==> src/rtl/bist_misr_compactor_if.sv <==
// Handshake and data bundle between the BIST controller and the MISR.
// master drives start/abort/num_words/golden/din; slave reports status.
interface bist_misr_compactor_if #(
    parameter int DATA_WIDTH = 32,
    parameter int CNT_WIDTH  = 16
);
    logic                  start;
    logic                  abort;
    logic [CNT_WIDTH-1:0]  num_words;
    logic [DATA_WIDTH-1:0] golden;
    logic                  din_valid;
    logic [DATA_WIDTH-1:0] din;
    logic                  busy;
    logic                  done;
    logic                  pass;
    logic [DATA_WIDTH-1:0] signature;
    logic [CNT_WIDTH-1:0]  word_count;

    modport master (
        output start, abort, num_words, golden,
        output din_valid, din,
        input  busy, done, pass, signature, word_count
    );

    modport slave (
        input  start, abort, num_words, golden,
        input  din_valid, din,
        output busy, done, pass, signature, word_count
    );
endinterface

==> src/rtl/bist_misr_compactor.sv <==
// MISR response compactor: folds din into a signature, checks golden.
// Ports: clk, rst (async high), bus (slave: control in, status out).
module bist_misr_compactor #(
    parameter int                    DATA_WIDTH = 32,
    parameter logic [DATA_WIDTH-1:0] POLY       = 32'h04C11DB7,
    parameter logic [DATA_WIDTH-1:0] SEED       = 32'h00000000,
    parameter int                    CNT_WIDTH  = 16
) (
    input  logic                  clk,
    input  logic                  rst,
    bist_misr_compactor_if.slave  bus
);
    typedef enum logic [1:0] {
        IDLE = 2'd0,
        RUN  = 2'd1,
        DONE = 2'd2
    } state_t;

    state_t                state_q, state_d;
    logic [DATA_WIDTH-1:0] sig_q, sig_d;
    logic [CNT_WIDTH-1:0]  cnt_q, cnt_d;
    logic [CNT_WIDTH-1:0]  nw_q, nw_d;
    logic [DATA_WIDTH-1:0] gold_q, gold_d;
    logic                  pass_q, pass_d;

    logic [DATA_WIDTH-1:0] sig_mix;
    logic [CNT_WIDTH-1:0]  cnt_inc;

    assign sig_mix = {sig_q[DATA_WIDTH-2:0], 1'b0}
                   ^ (sig_q[DATA_WIDTH-1] ? POLY : '0)
                   ^ bus.din;
    assign cnt_inc = cnt_q + CNT_WIDTH'(1);

    always_ff @(posedge clk or posedge rst) begin
        if (rst) begin
            state_q <= IDLE;
            sig_q   <= SEED;
            cnt_q   <= '0;
            nw_q    <= '0;
            gold_q  <= '0;
            pass_q  <= 1'b0;
        end else begin
            state_q <= state_d;
            sig_q   <= sig_d;
            cnt_q   <= cnt_d;
            nw_q    <= nw_d;
            gold_q  <= gold_d;
            pass_q  <= pass_d;
        end
    end

    // abort outranks start, and start outranks a word in the same cycle;
    // the pass flag is resolved on the edge that enters DONE.
    always_comb begin
        state_d = state_q;
        sig_d   = sig_q;
        cnt_d   = cnt_q;
        nw_d    = nw_q;
        gold_d  = gold_q;
        pass_d  = pass_q;
        priority case (1'b1)
            bus.abort: begin
                state_d = IDLE;
                pass_d  = 1'b0;
            end
            bus.start: begin
                nw_d   = bus.num_words;
                gold_d = bus.golden;
                sig_d  = SEED;
                cnt_d  = '0;
                if (bus.num_words == '0) begin
                    state_d = DONE;
                    pass_d  = (SEED == bus.golden);
                end else begin
                    state_d = RUN;
                    pass_d  = 1'b0;
                end
            end
            (state_q == RUN) && bus.din_valid: begin
                sig_d = sig_mix;
                cnt_d = cnt_inc;
                if (cnt_inc == nw_q) begin
                    state_d = DONE;
                    pass_d  = (sig_mix == gold_q);
                end
            end
            default: begin
            end
        endcase
    end

    assign bus.busy       = (state_q == RUN);
    assign bus.done       = (state_q == DONE);
    assign bus.pass       = pass_q;
    assign bus.signature  = sig_q;
    assign bus.word_count = cnt_q;
endmodule

==> src/flat_wrapper.sv <==
// flat-port wrapper written by rule: the top's interface ports become plain ports
module bist_misr_compactor_flat 
#(
    parameter int                    DATA_WIDTH = 32,
    parameter logic [DATA_WIDTH-1:0] POLY       = 32'h04C11DB7,
    parameter logic [DATA_WIDTH-1:0] SEED       = 32'h00000000,
    parameter int                    CNT_WIDTH  = 16
)
  (clk, rst, bus_start, bus_abort, bus_num_words, bus_golden, bus_din_valid, bus_din, bus_busy, bus_done, bus_pass, bus_signature, bus_word_count);
  bist_misr_compactor_if #(.DATA_WIDTH(DATA_WIDTH), .CNT_WIDTH(CNT_WIDTH)) bus_i ();
  input  logic clk;
  input  logic rst;
  input wire logic [$bits(bus_i.start)-1:0] bus_start;
  input wire logic [$bits(bus_i.abort)-1:0] bus_abort;
  input wire logic [$bits(bus_i.num_words)-1:0] bus_num_words;
  input wire logic [$bits(bus_i.golden)-1:0] bus_golden;
  input wire logic [$bits(bus_i.din_valid)-1:0] bus_din_valid;
  input wire logic [$bits(bus_i.din)-1:0] bus_din;
  output wire logic [$bits(bus_i.busy)-1:0] bus_busy;
  output wire logic [$bits(bus_i.done)-1:0] bus_done;
  output wire logic [$bits(bus_i.pass)-1:0] bus_pass;
  output wire logic [$bits(bus_i.signature)-1:0] bus_signature;
  output wire logic [$bits(bus_i.word_count)-1:0] bus_word_count;
  assign bus_i.start = bus_start;
  assign bus_i.abort = bus_abort;
  assign bus_i.num_words = bus_num_words;
  assign bus_i.golden = bus_golden;
  assign bus_i.din_valid = bus_din_valid;
  assign bus_i.din = bus_din;
  assign bus_busy = bus_i.busy;
  assign bus_done = bus_i.done;
  assign bus_pass = bus_i.pass;
  assign bus_signature = bus_i.signature;
  assign bus_word_count = bus_i.word_count;
  bist_misr_compactor #(.DATA_WIDTH(DATA_WIDTH), .POLY(POLY), .SEED(SEED), .CNT_WIDTH(CNT_WIDTH)) u_core (.clk(clk), .rst(rst), .bus(bus_i));
endmodule
==> config.mk <==
export PLATFORM = asap7
export DESIGN_NAME = bist_misr_compactor_flat
export DESIGN_NICKNAME = d
export VERILOG_FILES = /design/src/rtl/bist_misr_compactor_if.sv /design/src/rtl/bist_misr_compactor.sv /design/src/flat_wrapper.sv
export SDC_FILE = /design/constraint.sdc
export NUM_CORES = 1
export LEC_CHECK = 0
export ABC_CLOCK_PERIOD_IN_PS = 520
export BUFFER_PORTS_ARGS = -buffer_cell BUFx4_ASAP7_75t_R
export CORE_MARGIN = 0.75
export CORE_UTILIZATION = 60
export CORNER = BC
export DETAILED_ROUTE_END_ITERATION = 16
export PLACE_DENSITY = 0.95
export SYNTH_ARGS = -nofsm -noshare
export SYNTH_HDL_FRONTEND = slang
export SYNTH_SLANG_ARGS = --single-unit
==> constraint.sdc <==
# times in ps, capacitances in fF
create_clock -name clk -period 520 [get_ports clk]
set_clock_uncertainty 10 [all_clocks]
set_input_delay 104 -clock clk [delete_from_list [all_inputs] [get_ports clk]]
set_output_delay 104 -clock clk [all_outputs]
set_load 1 [all_outputs]
==> summary.md, run 1 <==
| Metric | Value |
|---|---|
| Power per standard cell area | ~6300 mW/mm2 |
| Dominant register cell in the synthesized netlist | DFFASRHQNx1_ASAP7_75t_R |
| Top fanout value on the critical path | 19 |
| Cell area after synthesis | a little under 90 um2 |
| Worst skew pair latency | ~50 ps |
| Row count | 44 |
| Global-route congestion overflow total | 0 |
| Wire length of the first global-routing pass | slightly above 3 mm |
| CP Depth | 2 |
| Most frequently used cell type in the post-synthesis netlist | DFFASRHQNx1_ASAP7_75t_R |
| Number of remaining DRC errors | 0 |
| TritonCTS Buffers | 9 |
| CP Data Arrival Time | around 230 ps |
| Count of pins over their slew limit | 0 |
| CTS clk-pin slew, worst paths | around 20 ps |
| Library cells used by synthesis | 39 |
| Worst voltage drop across the vdd grid | approximately 1.9 mV |
| Worst hold path class | reg2reg |
| Die Y | 13.6 um |
| Chip Width | ~14 um |
| Type of the worst setup path | reg2out |
| Number of storage elements in the synthesis netlist | between 90 and 100 |
| Launching point of the worst reg2reg path | u_core.bus.word_count[0]$_DFFE_PP0P_ |
| RD Place Congestion | 0.640 |
| Count of vias placed by the detailed router | 6526 |
| Clk root buf | BUFx4_ASAP7_75t_R |
| Number of buffers on the longest clock path | 2 |
| Max Clk Rate | ~2900 MHz |
| TritonCTS clock tree | built |
| Number of DRC markers after the initial detailed-route iteration | 182 |
| Clock sink count | 99 |
| Worst R2R Setup Slack | around 180 ps |
| Synthesized instance count | 568 |
| Half-perimeter wire length after placement | approximately 1.5 mm |
| Routed length per instance | between 2 and 2.5 um |
| Number of hold-repair buffers added at the cts stage | 0 |
| Final hold violation count | 0 |
| Total wirelength of the detailed-routed design | roughly 2.0 mm |
| Final cycle utilization of the critical path | 0.663 |
| Min Tclk post-route | between 300 and 400 ps |
| Antenna viol nets, final | 0 |
| Pin count of the biggest net entering global routing | 72 |
| P&R area growth vs syn | 22.5% |
| GR Util All Layers | 0.134 |
| Max-slew headroom at the worst pin | 0.297 |
| Die area | between 150 and 200 um2 |
| Setup crit start kind | flip-flop |
| Gate family responsible for the most delay along the worst path | flip-flops |
| Core Box Area | between 100 and 150 um2 |
| Antenna cell count | 0 |
| Detail-routed via count per cell | ~7.5 |
| Post-synthesis sequential area ratio | 0.427 |
| Fraction of post-synthesis cell area in the top cell type by area | 0.427 |
| Worst r2r dst | u_core.bus.pass$_DFFE_PP0P_ |
| Critical Path, Cell by Cell | INVx1 > BUFx4 |
| Total of fill cells in the finished design | roughly 620 |
| Leading cell types by count after synthesis | DFFASRHQNx1_ASAP7_75t_R (99), INVx1_ASAP7_75t_R (62), XNOR2x2_ASAP7_75t_R (61), OA21x2_ASAP7_75t_R (53), NAND2x1_ASAP7_75t_R (47) |
| Initial Util | 0.614 |
| Critical Path Sink | bus_signature[31] |
| Post-route core utilization | 0.752 |
| Vias in the first global route | roughly 6000 |
| Slowest cell delay on critical path | 105 ps |
| Biggest area consumer among synthesized cells | DFFASRHQNx1_ASAP7_75t_R |
| Setup TNS | 0 ps |
| Most area-consuming cells after synthesis | DFFASRHQNx1_ASAP7_75t_R (43%), XNOR2x2_ASAP7_75t_R (11%), OA21x2_ASAP7_75t_R (6.2%), XOR2x2_ASAP7_75t_R (4.9%), NAND2x1_ASAP7_75t_R (4.7%) |
| Buf+Inv Stages, Crit Path | 2 |
| Leakage power total | 57.4 nW |
| Cts repair resizes | 0 |
| MaxCap Viol Count | 0 |
| Transition at the pin with the smallest max-transition slack | around 220 ps |
| Number of I/O port buffers | 135 |
| Max H-tree Level | 3 |
| Required time of the critical path | 406 ps |
| Slowest cell on crit path | DFFASRHQNx1_ASAP7_75t_R |
| Final-stage net count | 863 |
| Synth async-reset ratio | 1.00 |
| Worst-case reg-to-reg path depth | 7 |
| Result of the run | finished clean |
| Yosys synthesis warning count | 1 |
| First drt pass iteration count | 4 |
| Post-CTS repair timing setup buffer count | 0 |
| Endpoints failing setup | 0 |
| Number of primary I/O pins | around 140 |
| Final-layout worst hold slack | ~33 ps |
| Per-instance average area after synthesis | approximately 0.15 um2 |
| Worst setup path startpoint | u_core.bus.signature[31]$_DFFE_PP0P_ |
| Share of layout cells above drive strength 1 | 0.411 |
| Critical Path Sink Type | output port |
| Unrepaired setup endpoints after global routing | false |
where the power goes:
group	switching (mW)	internal (mW)	leakage, nW
registers	0.0348	0.245	11.1
logic	0.0921	0.145	44.9
clock network	0.0903	0.0734	1.29
per-stage QoR:
stage	setup slack, ps	total power, mW	instances	area [um2]
after floorplan	223	0.462	666	92.2
after global placement	191	0.514	854	106
after detailed placement	186	0.519	855	106
after CTS	178	0.678	869	108
after global routing	165	0.697	869	108
final	175	0.680	869	108
cells in the final DEF (no fill, tap or decap), types with 2 or more instances in the layout:
cell,instances
NAND2x1_ASAP7_75t_R,46
BUFx6f_ASAP7_75t_R,2
AOI21x1_ASAP7_75t_R,4
AO32x1_ASAP7_75t_R,10
NAND3x1_ASAP7_75t_R,3
AO211x2_ASAP7_75t_R,2
BUFx12_ASAP7_75t_R,2
NOR3x1_ASAP7_75t_R,3
TIEHIx1_ASAP7_75t_R,99
AO21x1_ASAP7_75t_R,22
OAI22x1_ASAP7_75t_R,19
DFFASRHQNx1_ASAP7_75t_R,99
AND2x2_ASAP7_75t_R,6
XNOR2x2_ASAP7_75t_R,61
INVx1_ASAP7_75t_R,61
OA211x2_ASAP7_75t_R,4
OAI21x1_ASAP7_75t_R,16
OR4x1_ASAP7_75t_R,15
AO22x1_ASAP7_75t_R,13
OR2x2_ASAP7_75t_R,6
XOR2x2_ASAP7_75t_R,27
BUFx2_ASAP7_75t_R,2
NOR2x1_ASAP7_75t_R,7
OA31x2_ASAP7_75t_R,3
OA21x2_ASAP7_75t_R,53
AND3x1_ASAP7_75t_R,8
OR5x1_ASAP7_75t_R,6
AND4x1_ASAP7_75t_R,2
OR4x2_ASAP7_75t_R,2
AND5x1_ASAP7_75t_R,7
OR3x1_ASAP7_75t_R,16
BUFx4_ASAP7_75t_R,144
layer usage:
| layer | track usage | vias to the layer above | wire, um |
|---|---|---|---|
| M1 | - | 2250 | - |
| M7 | 0 | - | 7 |
| M6 | 0 | 4 | 0 |
| M5 | 0.0434 | 6 | 88 |
| M4 | 0.0366 | 124 | 279 |
| M2 | 0.302 | 3498 | 608 |
| M3 | 0.276 | 644 | 976 |
area by class of cell:
| class | instances | area [um2] | share of cell area |
|---|---|---|---|
| Inverter | 62 | 2.73 | 0.0253 |
| Sequential cell | 99 | 37.5 | 0.349 |
| Tie cell | 99 | 4.33 | 0.0402 |
| Multi-Input combinational cell | 369 | 44.6 | 0.414 |
| Clock inverter | 1 | 0.0875 | 0.000813 |
| Clock buffer | 13 | 1.53 | 0.0142 |
| Tap cell | 88 | 2.57 | 0.0238 |
| Timing Repair Buffer | 138 | 14.3 | 0.133 |
sequential cells by signal, indices dropped and copies added, names as in the netlist:
| signal | cells |
|---|---|
| u_core.gold_q | 32 |
| u_core.state_q | 2 |
| u_core.nw_q | 16 |
| u_core.bus.word_count | 16 |
| u_core.bus.pass | 1 |
| u_core.bus.signature | 32 |
how the worst min path moves through the flow:
stage,startpoint,end,cells after the start
floorplan,u_core.bus.signature[18]$_DFFE_PP0P_,u_core.bus.signature[18]$_DFFE_PP0P_,1
global placement,u_core.bus.signature[2]$_DFFE_PP0P_,u_core.bus.signature[2]$_DFFE_PP0P_,1
detailed placement,u_core.bus.signature[24]$_DFFE_PP0P_,u_core.bus.signature[24]$_DFFE_PP0P_,1
CTS,u_core.bus.signature[24]$_DFFE_PP0P_,u_core.bus.signature[24]$_DFFE_PP0P_,1
global route,u_core.bus.signature[18]$_DFFE_PP0P_,u_core.bus.signature[18]$_DFFE_PP0P_,1
finish,u_core.bus.signature[18]$_DFFE_PP0P_,u_core.bus.signature[18]$_DFFE_PP0P_,1
cell families (layout without fill, tap and decap cells):
family / Yosys count / after routing / share of synthesized area
buffers and inverters: 99 / 214 / 0.0657
xor gates and xnor gates: 89 / 89 / 0.163
AOI/OAI and AO/OA: 151 / 151 / 0.202
other: 1 / 99 / 0.000498
and+or+nand+nor: 129 / 129 / 0.142
DFF: 99 / 99 / 0.427
Power figures use the tool's default switching activity.
==> run 2, diff against run 1 <==
--- a/config.mk
+++ b/config.mk
@@ -5,13 +5,13 @@
 export SDC_FILE = /design/constraint.sdc
 export NUM_CORES = 1
 export LEC_CHECK = 0
-export ABC_CLOCK_PERIOD_IN_PS = 520
+export ABC_CLOCK_PERIOD_IN_PS = 289
 export BUFFER_PORTS_ARGS = -buffer_cell BUFx4_ASAP7_75t_R
 export CORE_MARGIN = 0.75
-export CORE_UTILIZATION = 60
+export CORE_UTILIZATION = 51
 export CORNER = BC
 export DETAILED_ROUTE_END_ITERATION = 16
-export PLACE_DENSITY = 0.95
+export PLACE_DENSITY = 0.9
 export SYNTH_ARGS = -nofsm -noshare
 export SYNTH_HDL_FRONTEND = slang
 export SYNTH_SLANG_ARGS = --single-unit
==> constraint.sdc (replaced) <==
# times in ps, capacitances in fF
create_clock -name clk -period 289 [get_ports clk]
set_clock_uncertainty 10 [all_clocks]
set_input_delay 57.8 -clock clk [delete_from_list [all_inputs] [get_ports clk]]
set_output_delay 57.8 -clock clk [all_outputs]
set_load 1 [all_outputs]
==> run 2 against run 1 <==
Global-route usage is 2.0 points lower. Die area is 16% higher. Utilization is 10 points lower. Non-clock buffer count is 22 higher. Critical path depth is 6 higher. Setup slack worse by 170 ps. Routed wire length is 0.46% higher. Register-to-register slack worse by 170 ps.
==> summary.md, run 2 (synthesized netlist as in run 1, its figures left out) <==
| Metric | Value |
|---|---|
| Die area | between 200 and 250 um2 |
| Commonest cells after routing, fill and taps aside | BUFx4_ASAP7_75t_R (144), DFFASRHQNx1_ASAP7_75t_R (99), TIEHIx1_ASAP7_75t_R (99), INVx1_ASAP7_75t_R (61), XNOR2x2_ASAP7_75t_R (61) |
| Chip Width | around 15 um |
| Total Power | 1.21 mW |
| Wire length of the first global-routing pass | approximately 3.0 mm |
| Final-stage net count | roughly 890 |
| Result of the run | finished clean |
| Power per standard cell area | 11000 mW/mm2 |
| Clock sink count | 99 |
| Half-perimeter wire length after placement | 1.58 mm |
| Required time of the critical path | ~320 ps |
| Count of vias placed by the detailed router | approximately 6400 |
| Global-route congestion overflow total | 0 |
| Gate family responsible for the most delay along the worst path | simple AND/OR/NAND/NOR gates |
| Core Box Area | ~170 um2 |
| Amount of wire on M3 after detailed routing | 940 um |
| Hold wc startpoint | bus_abort |
| Min Tclk post-route | about 280 ps |
| Critical Path, Cell by Cell | OR4x2 > BUFx6f > OA211x2 > AO221x1 > OR4x1 > OR5x1 > NAND3x1 > OA31x2 |
| Worst setup path startpoint | u_core.bus.word_count[3]$_DFFE_PP0P_ |
| Vias in the first global route | 5907 |
| Top fanout value on the critical path | 10 |
| Post-placement cell count | 885 |
| Clk root buf | BUFx4_ASAP7_75t_R |
| Transition at the pin with the smallest max-transition slack | 99.9 ps |
| Max Clk Rate | around 3600 MHz |
| Number of DRC markers after the initial detailed-route iteration | 182 |
| Busiest layer in global routing | M2 |
| First drt pass iteration count | 4 |
| Worst hold path class | in2reg |
| Launching point of the worst reg2reg path | u_core.bus.word_count[3]$_DFFE_PP0P_ |
| Worst skew pair latency | between 40 and 50 ps |
| Row count | 48 |
| MaxCap Viol Count | 0 |
| M2 Track Usage GR | 0.274 |
| Number of hold-repair buffers added at the cts stage | 0 |
| Max H-tree Level | 3 |
| Cts repair resizes | 0 |
| Max-slew headroom at the worst pin | 0.688 |
| Die Y | 14.6 um |
| Setup TNS | 0 ps |
| Initial Util | 0.519 |
| Count of pins over their slew limit | 0 |
| M3 usage in global routing | 0.219 |
| Type of the worst setup path | reg2reg |
| Routed length per instance | ~2.2 um |
| Commonest non-fill, non-tap cell in the layout | BUFx4_ASAP7_75t_R |
| Setup crit start kind | flip-flop |
| Critical Path Sink Type | flip-flop |
| CTS clk-pin slew, worst paths | between 20 and 25 ps |
| Non-filler cells, final | ~900 |
| CP Data Arrival Time | 307 ps |
| Sum of routed wire segments on M2 | approximately 700 um |
| Leakage power total | about 60 nW |
| TritonCTS clock tree | built |
| Number of I/O port buffers | between 100 and 150 |
| Final hold violation count | 0 |
| Number of primary I/O pins | 136 |
| Number of buffers on the longest clock path | 2 |
| Share of layout cells above drive strength 1 | 0.429 |
| Unrepaired setup endpoints after global routing | false |
| GR Util All Layers | 0.114 |
| Post-CTS repair timing setup buffer count | 0 |
| Pin count of the biggest net entering global routing | 92 |
| Final cycle utilization of the critical path | 0.971 |
| Detail-routed via count per cell | 7.08 |
| RD Place Congestion | 0.607 |
| Worst voltage drop across the vdd grid | about 3.3 mV |
| Slowest cell delay on critical path | roughly 45 ps |
| TritonCTS Buffers | 9 |
| Grt M4 use | 0.0329 |
| Slowest cell on crit path | DFFASRHQNx1_ASAP7_75t_R |
| Total wirelength of the detailed-routed design | 1.97 mm |
| Antenna viol nets, final | 0 |
| P&R area growth vs syn | 25.2% |
| Endpoints failing setup | 0 |
| Wire length on M4 | 272 um |
| Buf+Inv Stages, Crit Path | 1 |
| Number of remaining DRC errors | 0 |
| Antenna cell count | 0 |
==> run 2: cell count changes in the layout (fill, tap and decap cells not counted), sizes merged <==
cell	change
BUF	+21
INV	+3
==> run 2: area by class of cell <==
class                   instances  area (um2)
inverters                      62        2.73
clock buffers                  12        1.24
flip-flops and latches         99        37.5
repair buffers                160        16.5
well taps                      96        2.80
multi-input cells             369        44.6
clock inverters                 4       0.306
fillers                       819        59.4
tie cells                      99        4.33
==> run 2: metrics by stage <==
| stage | utilization | setup slack [ps] | cell area [um2] | hold WS [ps] |
|---|---|---|---|---|
| detailed placement | 0.640 | 10.4 | 108 | 33.2 |
| CTS | 0.650 | 9.61 | 110 | 12.1 |
| finish | 0.650 | 8.31 | 110 | 13.7 |
| global route | 0.650 | 3.44 | 110 | 11.2 |
| floorplan | - | 0.787 | 92.2 | 31.0 |
| global placement | 0.640 | 11.7 | 108 | 32.5 |
==> run 2: worst paths after layout <==
kind / end / cells past startpoint / slack (ps)
max: u_core.bus.pass$_DFFE_PP0P_ / 8 / 8
min: u_core.state_q[1]$_DFFE_PP0P_ / 2 / 14
max reg2reg: u_core.bus.pass$_DFFE_PP0P_ / 8 / 8
min reg2reg: u_core.bus.signature[14]$_DFFE_PP0P_ / 1 / 33
max in group asynchronous: u_core.bus.word_count[12]$_DFFE_PP0P_ / 3 / 181
min in group asynchronous: u_core.bus.word_count[1]$_DFFE_PP0P_ / 2 / 20
==> run 2: where the power goes <==
part	leakage, nW	total, mW	internal (mW)	switching, mW
Sequential	11.1	0.495	0.439	0.0552
Clock	1.14	0.279	0.107	0.173
Combinational	48.6	0.436	0.264	0.172
Total	60.9	1.21	0.810	0.400
==> run 2: layer usage <==
metal  part of all wire  vias up
M2                 0.35     3451
M7                    0        -
M5                0.039        0
M6                    0        0
M4                 0.14       91
M3                 0.48      545
M1                    -     2296
==> run 3, diff against run 2 <==
--- a/config.mk
+++ b/config.mk
@@ -5,10 +5,11 @@
 export SDC_FILE = /design/constraint.sdc
 export NUM_CORES = 1
 export LEC_CHECK = 0
+export ABC_AREA = 1
 export ABC_CLOCK_PERIOD_IN_PS = 289
 export BUFFER_PORTS_ARGS = -buffer_cell BUFx4_ASAP7_75t_R
 export CORE_MARGIN = 0.75
-export CORE_UTILIZATION = 51
+export CORE_UTILIZATION = 52
 export CORNER = BC
 export DETAILED_ROUTE_END_ITERATION = 16
 export PLACE_DENSITY = 0.9
==> run 3 against run 2 <==
Via count up 4.0%. Final cell count up 10%. Non-clock buffer count down 12. Utilization up 0.83 points. Maximum frequency up 0.69%. Worst hold slack worse by 2.7 ps. Global-route usage down 0.49 points. Clock power up 17%. Sequential cell count unchanged. First-iteration DRC count down 23%. Synthesized cell count up 17%. Largest cell class unchanged.
==> summary.md, run 3 <==
| Metric | Value |
|---|---|
| Result of the run | finished clean |
| Routed length per instance | 1.95 um |
| Commonest non-fill, non-tap cell in the layout | BUFx4_ASAP7_75t_R |
| Yosys synthesis warning count | 1 |
| Cell area after synthesis | about 94 um2 |
| Fraction of post-synthesis cell area in the top cell type by area | 0.400 |
| Clock sink count | 99 |
| Number of I/O port buffers | 135 |
| Total area of multi-input combinational cells | ~49 um2 |
| TritonCTS Buffers | 9 |
| Leading cell types by count after synthesis | INVx1_ASAP7_75t_R (107), NOR2x1_ASAP7_75t_R (105), DFFASRHQNx1_ASAP7_75t_R (99), XOR2x2_ASAP7_75t_R (68), AO21x1_ASAP7_75t_R (53) |
| Half-perimeter wire length after placement | roughly 1.5 mm |
| Antenna cell count | 0 |
| Clk root buf | BUFx4_ASAP7_75t_R |
| Leakage power total | 61.6 nW |
| Max H-tree Level | 3 |
| Non-filler cells, final | 995 |
| Amount of wire on M3 after detailed routing | 1.02 mm |
| Total wirelength of the detailed-routed design | roughly 1.9 mm |
| CTS clk-pin slew, worst paths | around 27 ps |
| Worst setup path startpoint | u_core.bus.word_count[2]$_DFFE_PP0P_ |
| Max-slew headroom at the worst pin | 0.507 |
| Dominant register cell in the synthesized netlist | DFFASRHQNx1_ASAP7_75t_R |
| Proportion of power drawn by the clock network | 0.276 |
| Global-route congestion overflow total | 0 |
| P&R area growth vs syn | 24.4% |
| Final cycle utilization of the critical path | 0.965 |
| Synthesized instance count | 662 |
| Number of buffers on the longest clock path | 2 |
| Sum of routed wire segments on M2 | slightly above 600 um |
| Detail-routed via count per cell | 6.67 |
| Combinational share of power | 0.342 |
| Gate family responsible for the most delay along the worst path | simple AND/OR/NAND/NOR gates |
| Slowest cell delay on critical path | 58 ps |
| Max Clk Rate | 3590 MHz |
| TritonCTS clock tree | built |
| First drt pass iteration count | 4 |
| Endpoints failing setup | 0 |
| Number of primary I/O pins | about 140 |
| Buf+Inv Stages, Crit Path | 2 |
| Post-route core utilization | 0.658 |
| Share of layout cells above drive strength 1 | 0.308 |
| Per-instance average area after synthesis | between 0.1 and 0.15 um2 |
| Net Sw Power | 434 uW |
| Row count | 49 |
| Type of the worst setup path | reg2reg |
| Core Box Area | roughly 180 um2 |
| Most frequently used cell type in the post-synthesis netlist | INVx1_ASAP7_75t_R |
| GR Util All Layers | 0.109 |
| CP Data Arrival Time | between 300 and 400 ps |
| Worst hold path class | in2reg |
| Biggest area consumer among synthesized cells | DFFASRHQNx1_ASAP7_75t_R |
| Number of storage elements in the synthesis netlist | 99 |
| Synth async-reset ratio | 1.00 |
| Top fanout value on the critical path | 6 |
| Die area | 223 um2 |
| Post-synthesis sequential area ratio | 0.400 |
| Unrepaired setup endpoints after global routing | false |
| Power per standard cell area | between 10000 and 15000 mW/mm2 |
| Critical Path Sink Type | flip-flop |
| Required time of the critical path | 318 ps |
| Initial Util | 0.529 |
| Hold wc startpoint | bus_golden[21] |
| Setup TNS | 0 ps |
| RD Place Congestion | slightly below 0.6 |
| Commonest cells after routing, fill and taps aside | BUFx4_ASAP7_75t_R (144), INVx1_ASAP7_75t_R (106), NOR2x1_ASAP7_75t_R (104), DFFASRHQNx1_ASAP7_75t_R (99), TIEHIx1_ASAP7_75t_R (99) |
| Die Y | 14.9 um |
| Count of pins over their slew limit | 0 |
| Pin count of the biggest net entering global routing | 97 |
| Setup crit start kind | flip-flop |
| Critical Path, Cell by Cell | INVx2 > NAND2x2 > NOR3x2 > NAND2x2 > XOR2x1 > XNOR2x2 > INVx1 > NOR2x1 > AOI21x1 > NOR2x1 > NOR2x2 |
| Slowest cell on crit path | DFFASRHQNx1_ASAP7_75t_R |
| Vias in the first global route | between 6000 and 7000 |
| Launching point of the worst reg2reg path | u_core.bus.word_count[2]$_DFFE_PP0P_ |
| Antenna viol nets, final | 0 |
| Wire length on M4 | between 200 and 250 um |
| Min Tclk post-route | between 200 and 300 ps |
| Chip Width | 14.9 um |
| Number of hold-repair buffers added at the cts stage | 0 |
| Number of remaining DRC errors | 0 |
| Most area-consuming cells after synthesis | DFFASRHQNx1_ASAP7_75t_R (40%), XOR2x2_ASAP7_75t_R (12%), NOR2x1_ASAP7_75t_R (9.8%), AO32x1_ASAP7_75t_R (5.9%), INVx1_ASAP7_75t_R (5.0%) |
| Number of DRC markers after the initial detailed-route iteration | 141 |
| Power share of the sequential group | 0.382 |
| Final-stage net count | roughly 1000 |
| Post-placement cell count | slightly below 1000 |
| Worst skew pair latency | just over 50 ps |
| Final hold violation count | 0 |
| Count of vias placed by the detailed router | between 6000 and 7000 |
| Proportion of total power due to net switching | 0.367 |
| Worst voltage drop across the vdd grid | approximately 5 mV |
| Transition at the pin with the smallest max-transition slack | approximately 160 ps |
| Internal power of the cells | between 700 and 800 uW |
| Wire length of the first global-routing pass | around 3.1 mm |
| Library cells used by synthesis | 29 |
| Storage cell area | 37.5 um2 |
| Total of fill cells in the finished design | between 800 and 900 |
| MaxCap Viol Count | 0 |
==> run 3: cell count changes after synthesis, moves of 16 or more <==
cell / before / now
AO21x1_ASAP7_75t_R: 22 / 53
OA21x2_ASAP7_75t_R: 53 / 1
INVx1_ASAP7_75t_R: 62 / 107
NAND3x1_ASAP7_75t_R: 3 / 19
OAI22x1_ASAP7_75t_R: 19 / 0
XNOR2x2_ASAP7_75t_R: 61 / 20
NOR2x1_ASAP7_75t_R: 7 / 105
AO32x1_ASAP7_75t_R: 10 / 47
OR3x1_ASAP7_75t_R: 16 / 0
XOR2x2_ASAP7_75t_R: 27 / 68
==> run 3: area by class of cell <==
| type | instances | area share |
|---|---|---|
| clock buffers | 10 | 0.00938 |
| well taps | 98 | 0.0245 |
| flip-flops and latches | 99 | 0.322 |
| tie cells | 99 | 0.0372 |
| repair buffers | 148 | 0.129 |
| clock inverters | 6 | 0.0134 |
| inverters | 110 | 0.0418 |
| multi-input cells | 425 | 0.422 |
==> run 3: cell families after synthesis <==
group	count (synthesis)	synth area share
AO/OA/AOI/OAI	134	0.150
XOR/XNOR	89	0.152
buffers and inverters	137	0.0744
flip-flops	99	0.400
other	1	0.000467
AND/OR/NAND/NOR	202	0.222
==> run 3: routing by layer <==
| layer | share of wire | global-route usage |
|---|---|---|
| M2 | 0.32 | 0.226 |
| M3 | 0.52 | 0.236 |
| M4 | 0.12 | 0.0405 |
| M5 | 0.036 | 0.0281 |
| M6 | 0 | 0 |
| M7 | 0 | 0 |
==> run 3: power groups by stage <==
stage	sequential (mW)	combinational (mW)	clock [mW]
after global routing	0.455	0.422	0.342
after detailed placement	0.463	0.403	0
after floorplan	0.458	0.314	0
final	0.452	0.405	0.327
after CTS	0.452	0.405	0.327
after global placement	0.462	0.400	0
==> run 3: path summary, 6_finish.rpt <==
path	end	slack (ps)	cells past startpoint
worst max-delay path	u_core.bus.pass$_DFFE_PP0P_	10	11
worst min-delay path	u_core.gold_q[21]$_DFFE_PP0P_	11	2
worst max register to register	u_core.bus.pass$_DFFE_PP0P_	10	11
worst min register to register	u_core.state_q[1]$_DFFE_PP0P_	35	1
max in group asynchronous	u_core.gold_q[15]$_DFFE_PP0P_	176	3
min in group asynchronous	u_core.nw_q[1]$_DFFE_PP0P_	18	2
==> run 3: what timing repair did <==
| action | CTS | global route |
|---|---|---|
| endpoints found under the setup margin | 0 | 1 |
| resized for setup | 0 | 0 |
| setup buffers | 0 | 1 |
==> run 3: stage by stage <==
stage               hold slack [ps]  setup slack [ps]  instance area [um2]  total power [mW]
floorplan                      31.9              24.7                 98.0             0.772
global placement               33.7              15.5                  114             0.862
global route                   8.44             0.709                  117              1.22
finish                         11.0              10.2                  117              1.18
detailed placement             34.1              11.2                  114             0.866
CTS                            10.9              7.48                  116              1.18
